<file path="src/rtl/dms_pfd_lockdet.sv">
// Digital PFD for the CDR loop: synchronised ref/fb edge compare,
// charge-pump up/down, signed phase error, cycle-slip flag and lock detect.
module dms_pfd_lockdet #(
    parameter int SYNC_STAGES = 2,
    parameter int ERR_W       = 8,
    parameter int RST_DLY     = 2,
    parameter int LOCK_TOL    = 2,
    parameter int LOCK_CNT    = 16,
    parameter int UNLOCK_CNT  = 4
) (
    input  logic                    ck,
    input  logic                    rst_n,
    input  logic                    refclk,
    input  logic                    fbclk,
    output logic                    up,
    output logic                    down,
    output logic signed [ERR_W-1:0] phase_err,
    output logic                    err_valid,
    output logic                    slip,
    output logic                    locked
);

    localparam int CW = ERR_W - 1;
    localparam int DW = (RST_DLY > 1) ? $clog2(RST_DLY) : 1;
    localparam int GW = $clog2(LOCK_CNT + 1);
    localparam int BW = $clog2(UNLOCK_CNT + 1);
    localparam logic [CW-1:0] CMAX = '1;

    typedef enum logic [1:0] {S_IDLE, S_UP, S_DN, S_RESET} state_e;

    logic [SYNC_STAGES-1:0] ref_sync_q, fb_sync_q;
    logic                   ref_prev_q, fb_prev_q;
    logic                   ref_rise, fb_rise;
    logic                   ref_ev, fb_ev;

    state_e                 state_q, state_d;
    logic [CW-1:0]          cnt_q, cnt_d, cnt_inc;
    logic [DW-1:0]          dly_q, dly_d;
    logic                   ref_pend_q, ref_pend_d;
    logic                   fb_pend_q, fb_pend_d;
    logic                   load;
    logic signed [ERR_W-1:0] err_q, err_d;
    logic                   slip_d;
    logic                   up_q, down_q, valid_q, slip_q;

    logic [GW-1:0]          good_q, good_d;
    logic [BW-1:0]          bad_q, bad_d;
    logic                   locked_q, locked_d;
    logic                   slip_seen_q, slip_seen_d;
    logic [ERR_W-1:0]       mag;
    logic                   good_cmp;

    always_ff @(posedge ck or negedge rst_n) begin
        if (!rst_n) begin
            ref_sync_q <= '0;
            fb_sync_q  <= '0;
            ref_prev_q <= 1'b0;
            fb_prev_q  <= 1'b0;
        end else begin
            ref_sync_q <= {ref_sync_q[SYNC_STAGES-2:0], refclk};
            fb_sync_q  <= {fb_sync_q[SYNC_STAGES-2:0], fbclk};
            ref_prev_q <= ref_sync_q[SYNC_STAGES-1];
            fb_prev_q  <= fb_sync_q[SYNC_STAGES-1];
        end
    end

    assign ref_rise = ref_sync_q[SYNC_STAGES-1] & ~ref_prev_q;
    assign fb_rise  = fb_sync_q[SYNC_STAGES-1] & ~fb_prev_q;
    // Pending bits are only ever set in RESET and cleared in IDLE.
    assign ref_ev   = ref_rise | ref_pend_q;
    assign fb_ev    = fb_rise | fb_pend_q;
    assign cnt_inc  = (cnt_q == CMAX) ? cnt_q : cnt_q + CW'(1);

    always_comb begin
        state_d    = state_q;
        cnt_d      = cnt_q;
        dly_d      = dly_q;
        ref_pend_d = ref_pend_q;
        fb_pend_d  = fb_pend_q;
        load       = 1'b0;
        err_d      = err_q;
        slip_d     = 1'b0;
        unique case (state_q)
            S_IDLE: begin
                ref_pend_d = 1'b0;
                fb_pend_d  = 1'b0;
                if (ref_ev && fb_ev) begin
                    state_d = S_RESET;
                    dly_d   = '0;
                    load    = 1'b1;
                    err_d   = '0;
                end else if (ref_ev) begin
                    state_d = S_UP;
                    cnt_d   = CW'(1);
                end else if (fb_ev) begin
                    state_d = S_DN;
                    cnt_d   = CW'(1);
                end
            end
            S_UP: begin
                if (fb_rise) begin
                    state_d = S_RESET;
                    dly_d   = '0;
                    load    = 1'b1;
                    err_d   = $signed({1'b0, cnt_q});
                end else begin
                    cnt_d  = cnt_inc;
                    slip_d = ref_rise;
                end
            end
            S_DN: begin
                if (ref_rise) begin
                    state_d = S_RESET;
                    dly_d   = '0;
                    load    = 1'b1;
                    err_d   = -$signed({1'b0, cnt_q});
                end else begin
                    cnt_d  = cnt_inc;
                    slip_d = fb_rise;
                end
            end
            S_RESET: begin
                if (ref_rise) ref_pend_d = 1'b1;
                if (fb_rise)  fb_pend_d  = 1'b1;
                if (dly_q == DW'(RST_DLY - 1)) begin
                    state_d = S_IDLE;
                    dly_d   = '0;
                end else begin
                    dly_d = dly_q + DW'(1);
                end
            end
            default: state_d = S_IDLE;
        endcase
    end

    always_ff @(posedge ck or negedge rst_n) begin
        if (!rst_n) begin
            state_q    <= S_IDLE;
            cnt_q      <= '0;
            dly_q      <= '0;
            ref_pend_q <= 1'b0;
            fb_pend_q  <= 1'b0;
            err_q      <= '0;
            up_q       <= 1'b0;
            down_q     <= 1'b0;
            valid_q    <= 1'b0;
            slip_q     <= 1'b0;
        end else begin
            state_q    <= state_d;
            cnt_q      <= cnt_d;
            dly_q      <= dly_d;
            ref_pend_q <= ref_pend_d;
            fb_pend_q  <= fb_pend_d;
            err_q      <= err_d;
            up_q       <= (state_d == S_UP) || (state_d == S_RESET);
            down_q     <= (state_d == S_DN) || (state_d == S_RESET);
            valid_q    <= load;
            slip_q     <= slip_d;
        end
    end

    // Error magnitude never reaches -2^(ERR_W-1), so negation is safe.
    assign mag      = err_q[ERR_W-1] ? -err_q : err_q;
    assign good_cmp = (mag <= ERR_W'(LOCK_TOL)) && !(slip_seen_q || slip_q);

    always_comb begin
        good_d      = good_q;
        bad_d       = bad_q;
        locked_d    = locked_q;
        slip_seen_d = slip_seen_q | slip_q;
        if (valid_q) begin
            slip_seen_d = 1'b0;
            if (good_cmp) begin
                bad_d = '0;
                if (good_q != GW'(LOCK_CNT)) good_d = good_q + GW'(1);
                if (good_d == GW'(LOCK_CNT)) locked_d = 1'b1;
            end else begin
                good_d = '0;
                if (locked_q) begin
                    if (bad_q + BW'(1) == BW'(UNLOCK_CNT)) begin
                        locked_d = 1'b0;
                        bad_d    = '0;
                    end else begin
                        bad_d = bad_q + BW'(1);
                    end
                end
            end
        end
        if (slip_q) good_d = '0;
    end

    always_ff @(posedge ck or negedge rst_n) begin
        if (!rst_n) begin
            good_q      <= '0;
            bad_q       <= '0;
            locked_q    <= 1'b0;
            slip_seen_q <= 1'b0;
        end else begin
            good_q      <= good_d;
            bad_q       <= bad_d;
            locked_q    <= locked_d;
            slip_seen_q <= slip_seen_d;
        end
    end

    assign up        = up_q;
    assign down      = down_q;
    assign phase_err = err_q;
    assign err_valid = valid_q;
    assign slip      = slip_q;
    assign locked    = locked_q;

endmodule

</file>
<file path="config.mk">
export PLATFORM = asap7
export DESIGN_NAME = dms_pfd_lockdet
export DESIGN_NICKNAME = d
export VERILOG_FILES = /design/src/rtl/dms_pfd_lockdet.sv
export SDC_FILE = /design/constraint.sdc
export NUM_CORES = 1
export LEC_CHECK = 0
export BUFFER_PORTS_ARGS = -buffer_cell BUFx4_ASAP7_75t_R
export CORE_AREA = 1 1 9.1 12.5
export CORNER = WC
export DETAILED_ROUTE_END_ITERATION = 10
export DIE_AREA = 0 0 10.1 13.5
export PLACE_DENSITY = 0.57
export SYNTH_ARGS = -nofsm -noshare
export SYNTH_HDL_FRONTEND = slang
export SYNTH_SLANG_ARGS = --single-unit
</file>
<file path="constraint.sdc">
# times in ps, capacitances in fF
create_clock -name ck -period 451 [get_ports ck]
set_input_delay 67.65 -clock ck [delete_from_list [all_inputs] [get_ports ck]]
set_output_delay 67.65 -clock ck [all_outputs]
set_load 5 [all_outputs]
</file>
== Word-level counts from Yosys, hierarchy flattened ==
Index checks and enable logic that the tools add are counted.
Word-level totals
  word-level logic and storage cells: 119
  register bits after elaboration: 40
  input bits: 4
  output and inout bits: 13
Operators by class
  reduce and logical (&&, ||, !) cells: 18
  $add $sub $neg: 6
  $lt $le $gt $ge: 1
  mux-type cells: 49
  equal/unequal tests: 20
  bitwise logic cells: 7
Operator list (number)
  $mux W7: 6
  $mux W8: 4
  $mux W5: 6
  $pmux W8 S3: 1
  $pmux W7 S3: 1
  $mux W1: 16
  $ne A2 B2 Y1 const B: 8
  $mux W2: 6
  $mux W3: 3
  $eq A2 B2 Y1 const B: 4
  $le A8 B2 Y1 const B: 1
  $neg A7 Y8: 1
  $neg A8 Y8: 1
  $pmux W2 S4: 1
  $reduce_and A2 Y1: 4
  $add A7 B1 Y7 const B: 1
  $eq A7 B7 Y1 const B: 1
  $pmux W1 S2: 3
  $reduce_bool A2 Y1: 3
  $add A5 B1 Y5 const B: 1
  $eq A5 B5 Y1 const B: 1
  $ne A5 B5 Y1 const B: 1
  $reduce_and A5 Y1: 1
  $eq A2 B1 Y1 const B: 2
  17 further kinds: 24

== Depth between registers and ports, before layout ==
Gate-level depths: netlist of the first run.
  depth after elaboration: 9
  gate-level depth with buffers: 8
  depth with buffers taken out: 7

== Worst setup path after synthesis of the first run ==
Ideal clock, no wire load.
  path type: reg-to-reg
  start: reg err_q[1] (netlist: phase_err[1])
  end: reg good_q[3]
  clock period less this slack: 418.7 ps
  path buffers: 1
  setup slack: 32.3 ps
  cell stages (with the launch flop): 7
  arrival: 384.0 ps
  setup time: 34.6 ps
  data required time: 416.4 ps
  path through: DFFASRHQNx1 -> INVx1 -> AND5x1 -> OA211x2 -> BUFx2 -> AND4x1 -> AO21x1
Between the ends
  cells in the longest elaborated chain, start to end: 7
Ends and longest elaborated chain
  start, declared: RTL line 42  | logic signed [ERR_W-1:0] err_q, err_d;
  start signal, assigned: RTL line 154  | err_q <= err_d;
  $neg A8 Y8: RTL line 163  | assign mag = err_q[ERR_W-1] ? -err_q : err_q;
  $mux W8 (*): RTL line 163
  $le A8 B2 Y1 (*): RTL line 164  | assign good_cmp = (mag <= ERR_W'(LOCK_TOL)) && !(slip_seen_q || slip_q);
  $logic_and A1 B1 Y1 (*): RTL line 164
  $mux W5 (*): RTL line 173  | if (good_cmp) begin
  $mux W5 (*): RTL line 171  | if (valid_q) begin
  $mux W5 (*): RTL line 189  | if (slip_q) good_d = '0;
  end signal, assigned: RTL line 199  | good_q <= good_d;
  end, declared: RTL line 46  | logic [GW-1:0] good_q, good_d;
Every way passes the cells marked *; elsewhere a longest branch is shown, timed or not. The select of a mux whose other input is x is not followed.
A chain may end at the register's enable or synchronous reset.

== Worst setup path in the final report of the first run ==
  start: reg state_q[0]
  end: reg err_q[5] (netlist: phase_err[5])
Between the ends
  cells in the longest elaborated chain, start to end: 3
  elaborated cells between the ends (all ways): 9
  classes of those cells: 5 x eq/ne; 1 x mux; 3 x reduce/logical
Ends and longest elaborated chain
  start, declared: RTL line 36  | state_e state_q, state_d;
  start signal, assigned: RTL line 149  | state_q <= state_d;
  $eq A2 B1 Y1 (tied with other cells): RTL line 83  | unique case (state_q)
  $ne A2 B2 Y1 (no line) or $reduce_bool A3 Y1 (tied branches)
  $reduce_and A4 Y1 (no line)
Parallel ways exist; a longest one is shown, timed or not.

==> results of run 1 <==
-- power by group --
group	internal [W]	switching, W
Combinational	0.0000975	0.000113
Sequential	0.0000894	0.0000202
Clock	0.0000198	0.0000251
Total	0.000207	0.000158
-- worst max-delay path by stage --
stage                         endpoint  cells past startpoint         start
after floorplan              good_q[3]                      6  phase_err[1]
after global placement    phase_err[3]                      7    state_q[0]
after detailed placement  phase_err[3]                      7    state_q[0]
after CTS                     cnt_q[0]                      5          down
after global routing      phase_err[5]                      7    state_q[0]
final                     phase_err[5]                      7    state_q[0]
-- logic make-up (layout without fill, tap and decap cells) --
family                 after synthesis  in the layout  synth area share, %
flip-flops                          38             38                46.08
AO/OA/AOI/OAI                       56             56                19.68
other                                1             38               0.1399
buffers and inverters               60             80                11.94
AND/OR/NAND/NOR                     62             62                19.08
XOR/XNOR                             6              6                3.078
-- stage by stage --
| stage | worst slack, ps | hold WS, ps | utilization (%) |
|---|---|---|---|
| after floorplan | 32.33 | 39.40 | - |
| after global placement | 34.29 | 67.78 | 39.52 |
| after detailed placement | 32.40 | 68.28 | 39.52 |
| after CTS | 30.55 | 9.389 | 40.48 |
| after global routing | 18.30 | 8.890 | 40.48 |
| final | 27.21 | 9.032 | 40.48 |
-- registers in the layout (all words and copies together), names as in the netlist --
name	flops
fb_prev_q	1
ref_sync_q	2
dly_q	1
down	1
slip	1
fb_pend_q	1
ref_prev_q	1
err_valid	1
bad_q	3
slip_seen_q	1
good_q	5
phase_err	8
state_q	1
locked	1
fb_sync_q	2
ref_pend_q	1
cnt_q	7
-- Yosys cell counts (2+ instances only) --
cell type / instances / area share [%]
AND2x2: 11 / 3.1
AND3x1: 7 / 2.0
AND4x1: 5 / 1.6
AND5x1: 2 / 0.75
AO21x1: 14 / 3.9
AO221x1: 2 / 0.93
AO32x1: 11 / 4.1
AOI21x1: 4 / 1.5
BUFx2: 9 / 2.1
BUFx3: 4 / 1.1
BUFx6f: 5 / 2.3
DFFASRHQNx1: 38 / 46
INVx1: 38 / 5.3
INVx2: 2 / 0.37
NAND2x1: 5 / 1.4
NOR2x1: 9 / 2.5
NOR3x1: 2 / 1.0
OA211x2: 3 / 1.1
OA21x2: 11 / 3.6
OAI21x1: 6 / 2.2
OAI22x1: 2 / 0.93
OR2x2: 3 / 0.84
OR3x1: 8 / 2.2
OR4x1: 4 / 1.3
OR5x1: 3 / 1.1
XNOR2x2: 4 / 2.1
XOR2x2: 2 / 1.0
-- final cells by class --
class / count / area [µm²]
Tap cell: 84 / 2.449
Timing Repair Buffer: 31 / 2.726
Fill cell: 466 / 54.31
Multi-Input combinational cell: 124 / 13.08
Sequential cell: 38 / 14.41
Inverter: 41 / 1.881
Clock buffer: 7 / 0.6561
Tie cell: 38 / 1.662
Clock inverter: 1 / 0.07290
-- routing by layer --
layer	track usage, %	wire (µm)
M2	10.06	199
M4	2.004	35
M7	0	0
M3	12.73	337
M6	0	0
M5	1.663	11
-- cell usage in the layout (no fill, tap or decap), types with 2 or more instances in the layout --
master        n
OR4x1         4
AOI21x1       4
NAND2x1       5
BUFx2        17
OA211x2       3
OAI22x1       2
AO221x1       2
NOR2x1        9
AND5x1        2
INVx2         2
BUFx4        21
NOR3x1        2
TIEHIx1      38
AO32x1       11
OA21x2       11
OR2x2         3
OAI21x1       6
OR5x1         3
DFFASRHQNx1  38
INVx1        38
OR3x1         8
AND3x1        7
XOR2x2        2
AND4x1        5
XNOR2x2       4
AO21x1       14
AND2x2       11
-- repair_timing --
item                                    4_1_cts  5_1_grt
endpoints found under the setup margin        0        0
hold buffers                                  2        0
hold endpoints to repair                      2        0
==> qor.yml, run 1 <==
hold_path_class: "input pin to async pin"
synthCells: 223
core.rowCount: 42
overflow: 0
synth_seq_area_share_pct: 46.08
post-route-period-util_pct: 93.97
r2r-start: "state_q[0]"
dieHeight_um: 13.50
r2r_cells: 7
powerDensity_nw_per_um2: 9892
drive_gt1_share_pct: 28.57
firstDrtPassIters: 3
numPortBuffers: 16
grt_start_max_net_pins: 39
place_area_um2: 36.06
relSlewSlack_pct: 57.02
gp_congestion: 0.5207
final_nets: 283
initial_utilization_pct: 34.26
p_total_w: 0.0003653
final_cell_area_um2: 36.93
die_area_um2: 136.4
clockRootBuffer: "BUFx4"
routedWlPerCell_um: 1.602
route.detailed.drc: 0
htree_levels: 2
critPathMostFrequentCell: "BUFx2"
num_io_pins: 17
fin_cells: 364
dp.cells: 354
crit_type: "flip-flop to flip-flop"
final-setup-viol-count: 0
synth_seq_cells: 38
avgSynthCellArea_um2: 0.1402
fmax_ghz: 2.360
syn2layout_area_growth_pct: 18.14
hold_viol: 0
synth_cell_types: 36
cts_buffer_depth: 2
place_hpwl_um: 441.7
numCtsBuffers: 5
die_w_um: 10.10
cp_max_fo: 10
ys.flop_type: "DFFASRHQNx1"
worst_clock_skew_ps: 5.587
status: "finished, final reports clean"
track_usage_pct: 5.499
end_kind: "flip-flop"
drtIter0Drc: 88
cts_resized: 0
syn_area_um2: 31.26
crit_family: "compound AO/OA/AOI/OAI gates"
final.setup.tns_ps: 0
worst_slew_pin_slew_ps: 137.5
antenna_left: 0
crit_chain: "BUFx2 -> INVx5 -> AO221x1 -> OA21x2 -> NAND2x1 -> BUFx2 -> AO32x1"
clkTransAtPathRegs_ps: 36
dr_total_vias: 2117
crit_buf_inv: 3
crit_path_top_delay_cell: "DFFASRHQNx1"
ir_worst_vdd_v: 0.002954
r2r_end: "phase_err[5]"
clock_latency_ps: 81
diodes: 0
postCtsSetupBuffers: 0
grt_pass1_vias: 2012
cap_violations: 0
routed_via_density: 5.816
maxSlewViolCount: 0
async_flop_share_pct: 100.0
rsz0062_at_grt: "false"
max_stage_delay_ps: 99
crit_arrival_ps: 476
synth_warnings: 1
cts_sinks: 38
grt_pass1_wl_um: 940
p_leak_nw: 345.5
cts_tree: "done"
worst_setup_path_start_kind: "flip-flop"
fin_crit_ps: 423.8
core_area_um2: 91.24
required_ps: 504
reg2reg_setup_slack_ps: 27
wirelength_um: 583
No activity file was read; power rests on OpenSTA's default activity.
==> inputs of run 2 (changes only) <==
- RECOVER_POWER: default -> 50
==> qor.yml, run 2 (synthesis results as in run 1) <==
numCtsBuffers: 5
internal_power_w: 0.0002067
antenna_left: 0
powerDensity_nw_per_um2: 9898
cp_max_fo: 10
clockRootBuffer: "BUFx4"
final.setup.tns_ps: 0
core.rowCount: 42
fin_cells: 364
cts_tree: "done"
wl_m4_um: 35
power.switching_w: 0.0001582
p_seq_share_pct: 30.0
overflow: 0
drtIter0Drc: 88
cts_resized: 0
crit_arrival_ps: 476
worst_slack_ps: 27.21
rsz0062_at_grt: "false"
relSlewSlack_pct: 19.68
share_comb_of_total_power_pct: 57.7
maxSlewViolCount: 0
grt_pass1_vias: 2012
worst_clock_skew_ps: 5.587
cts_sinks: 38
layout_common_cells: "INVx1 (38), DFFASRHQNx1 (38), TIEHIx1 (38)"
route.detailed.drc: 0
clkTransAtPathRegs_ps: 33
wl_m3_um: 337
track_usage_pct: 5.499
dieHeight_um: 13.50
initial_utilization_pct: 34.26
grt_start_max_net_pins: 39
fmax_ghz: 2.360
end_kind: "flip-flop"
highest_layer: "M5"
core_area_um2: 91.24
drive_gt1_share_pct: 28.57
routedWlPerCell_um: 1.602
final-setup-viol-count: 0
hold_path_class: "input pin to flip-flop"
wirelength_um: 583
worst_slew_pin_slew_ps: 257.0
syn2layout_area_growth_pct: 18.05
place_hpwl_um: 441.7
clock_latency_ps: 81
m2_length_um: 199
crit_type: "flip-flop to flip-flop"
worst_setup_path_start_kind: "flip-flop"
post-route-period-util_pct: 93.97
htree_levels: 2
p_leak_nw: 344.8
swShare_pct: 43.32
cts_buffer_depth: 2
gp_congestion: 0.5207
status: "finished, final reports clean"
required_ps: 504
fin_crit_ps: 423.8
grt_pass1_wl_um: 940
clockPowerShare_pct: 12.3
routed_via_density: 5.816
firstDrtPassIters: 3
ir_worst_vdd_v: 0.002954
postCtsSetupBuffers: 0
cap_violations: 0
die_area_um2: 136.4
dp.cells: 354
diodes: 0
largest_reg_flops: 8
hold_viol: 0
ctsHoldBuffers: 2
num_io_pins: 17
dr_total_vias: 2117
numPortBuffers: 16
pre_cts_slack_ps: 32.40
die_w_um: 10.10
final_nets: 283
## run 2: cell count changes in the layout (fill, tap and decap cells not counted)
cell   previous run  this run
BUFx2            17        18
BUFx4            21        20
## run 2: critical path, cell delays in order, from the launching register on
cell	delay [ps]
DFFASRHQNx1	99
BUFx2	51
INVx5	13
AO221x1	54
OA21x2	52
NAND2x1	35
BUFx2	47
AO32x1	43
## run 2: layout make-up
class / count / area [µm²]
Clock buffer: 7 / 0.6561
Clock inverter: 1 / 0.07290
Fill cell: 466 / 54.34
Inverter: 41 / 1.881
Multi-Input combinational cell: 124 / 13.08
Sequential cell: 38 / 14.41
Tap cell: 84 / 2.449
Tie cell: 38 / 1.662
Timing Repair Buffer: 31 / 2.697
## run 2: path summary, 6_finish.rpt
path                            cells after the start       endpoint  slack [ps]           from
worst max-delay path                                7   phase_err[5]          27     state_q[0]
worst min-delay path                                2  ref_sync_q[0]          22         refclk
worst max register to register                      7   phase_err[5]          27     state_q[0]
worst min register to register                      1  ref_sync_q[1]          68  ref_sync_q[0]
max in group asynchronous                           1           down         361          rst_n
min in group asynchronous                           1    slip_seen_q          36          rst_n
## run 2: layer usage
layer	vias to the layer above	track usage [%]
M1	825	-
M7	-	0
M3	58	12.73
M4	13	2.004
M2	1221	10.06
M5	0	1.663
M6	0	0
## run 2: through the flow
stage                     power (W)  utilization (%)  area, µm²  hold WS [ps]
after CTS                 0.0003676            40.48      36.93         9.389
after global placement    0.0003216            39.52      36.06         67.78
after detailed placement  0.0003227            39.52      36.06         68.28
after floorplan           0.0003010                -      32.88         39.40
after global routing      0.0003807            40.44      36.90         16.24
final                     0.0003653            40.44      36.90         22.46
## run 2: power by group through the flow
stage	registers [W]	clock network, W	logic, W
4_1_cts	0.000110	0.0000460	0.000212
3_3_place_gp	0.000111	0	0.000210
3_5_place_dp	0.000111	0	0.000211
2_1_floorplan	0.000108	0	0.000193
5_1_grt	0.000111	0.0000484	0.000221
6_report	0.000110	0.0000449	0.000211
==> inputs of run 3 (changes only) <==
--- a/config.mk
+++ b/config.mk
@@ -7,10 +7,13 @@
 export LEC_CHECK = 0
 export BUFFER_PORTS_ARGS = -buffer_cell BUFx4_ASAP7_75t_R
+export CELL_PAD_IN_SITES_DETAIL_PLACEMENT = 1
+export CELL_PAD_IN_SITES_GLOBAL_PLACEMENT = 1
 export CORE_AREA = 1 1 9.1 12.5
 export CORNER = WC
 export DETAILED_ROUTE_END_ITERATION = 10
 export DIE_AREA = 0 0 10.1 13.5
-export PLACE_DENSITY = 0.57
+export PLACE_DENSITY = 0.65
 export RECOVER_POWER = 50
+export SLEW_MARGIN = 40
 export SYNTH_ARGS = -nofsm -noshare
 export SYNTH_HDL_FRONTEND = slang
==> constraint.sdc (replaced) <==
# times in ps, capacitances in fF
create_clock -name ck -period 451 [get_ports ck]
set_input_delay 67.65 -clock ck [delete_from_list [all_inputs] [get_ports ck]]
set_output_delay 67.65 -clock ck [all_outputs]
set_load 10 [all_outputs]
==> qor.yml, run 3 (synthesis results as in run 1) <==
status: "finished, final reports clean"
wl_m4_um: 21
initial_utilization_pct: 34.26
final-setup-viol-count: 0
firstDrtPassIters: 3
hold_path_class: "input pin to flip-flop"
holdWs_ps: 24.10
routed_via_density: 5.749
htree_levels: 2
final_nets: 284
post-route-period-util_pct: 95.55
n_fill_cell: 580
grt_start_max_net_pins: 39
syn2layout_area_growth_pct: 18.70
place_hpwl_um: 450.4
grt_pass1_vias: 2083
m2_length_um: 225
antenna_left: 0
route.detailed.drc: 0
crit_type: "flip-flop to flip-flop"
worst_slew_pin_slew_ps: 260.8
powerDensity_nw_per_um2: 10510
ir_worst_vdd_v: 0.002838
final.setup.tns_ps: 0
worst_clock_skew_ps: 4.990
cap_violations: 0
die_w_um: 10.10
diodes: 0
end_kind: "flip-flop"
routedWlPerCell_um: 1.603
wirelength_um: 582
num_io_pins: 17
cts_buffer_depth: 2
rsz0062_at_grt: "false"
cts_tree: "done"
dieHeight_um: 13.50
clkTransAtPathRegs_ps: 31
core.rowCount: 42
layout_common_cells: "DFFASRHQNx1 (38), TIEHIx1 (38), INVx1 (36)"
drive_gt1_share_pct: 29.03
drtIter0Drc: 42
clockRootBuffer: "BUFx4"
wl_m3_um: 321
cts_sinks: 38
gp_congestion: 0.5152
clock_latency_ps: 79
core_area_um2: 91.24
grt_pass1_wl_um: 977
die_area_um2: 136.4
largest_reg_flops: 8
cts_resized: 0
cp_max_fo: 8
dp.cells: 355
numCtsBuffers: 5
fin_cells: 363
relSlewSlack_pct: 18.51
overflow: 0
maxSlewViolCount: 0
hold_viol: 0
numPortBuffers: 16
track_usage_pct: 5.596
dr_total_vias: 2087
crit_arrival_ps: 506
worst_setup_path_start_kind: "flip-flop"
fin_crit_ps: 430.9
required_ps: 526
fmax_ghz: 2.321
p_leak_nw: 351.4
-- run 3: cell types whose count changed in the layout (fill, tap and decap cells not counted), sizes merged --
cell,previous run,this run
INV,42,41
-- run 3: final cells by class --
class	count	area, µm²	area share (%)
sequential	38	14.41	38.82
multi-input combinational	124	13.08	35.25
timing repair buffer	32	2.916	7.859
tap	84	2.449	6.601
inverter	41	1.910	5.147
tie	38	1.662	4.479
clock buffer	6	0.6853	1.847
-- run 3: timing repair --
| item | 4_1_cts | 5_1_grt |
|---|---|---|
| hold endpoints to repair | 2 | 0 |
| setup buffers | 0 | 0 |
| hold buffers | 2 | 0 |
-- run 3: critical path: stages (launching register included) --
cell and delay [ps]:
DFFASRHQNx1 142, AND2x2 67, OA21x2 33, AO221x1 77, OR4x2 78, OA21x2 29
-- run 3: power breakdown --
group / total, W / leakage [nW] / switching [W] / internal [W]
clock: 0.0000451 / 11.6 / 0.0000236 / 0.0000215
combinational: 0.000234 / 259 / 0.000132 / 0.000102
sequential: 0.000111 / 81.1 / 0.0000210 / 0.0000895
-- run 3: path summary, 6_finish.rpt --
| check | startpoint | endpoint | slack [ps] | cells after the start |
|---|---|---|---|---|
| min reg2reg | ref_sync_q[0] | ref_sync_q[1] | 68 | 1 |
| max | state_q[0] | cnt_q[0] | 20 | 5 |
| min | fbclk | fb_sync_q[0] | 24 | 2 |
| min in group asynchronous | rst_n | dly_q | 38 | 1 |
| max in group asynchronous | rst_n | phase_err[2] | 357 | 1 |
| max reg2reg | state_q[0] | cnt_q[0] | 20 | 5 |
-- run 3: layer usage --
layer | share of wire [%] | track usage (%)
M2 | 39 | 11.34
M3 | 55 | 12.44
M4 | 3.6 | 1.639
M5 | 2.2 | 1.601
M6 | 0 | 0
M7 | 0 | 0
-- run 3: per-stage QoR --
stage	total power, W	util (%)	setup WS (ps)	area (µm²)
5_1_grt	0.0004078	40.67	8.068	37.11
2_1_floorplan	0.0003212	-	3.535	32.91
6_report	0.0003901	40.67	20.08	37.11
3_5_place_dp	0.0003485	39.79	21.91	36.30
3_3_place_gp	0.0003475	39.79	25.16	36.30
4_1_cts	0.0003938	40.70	18.59	37.14
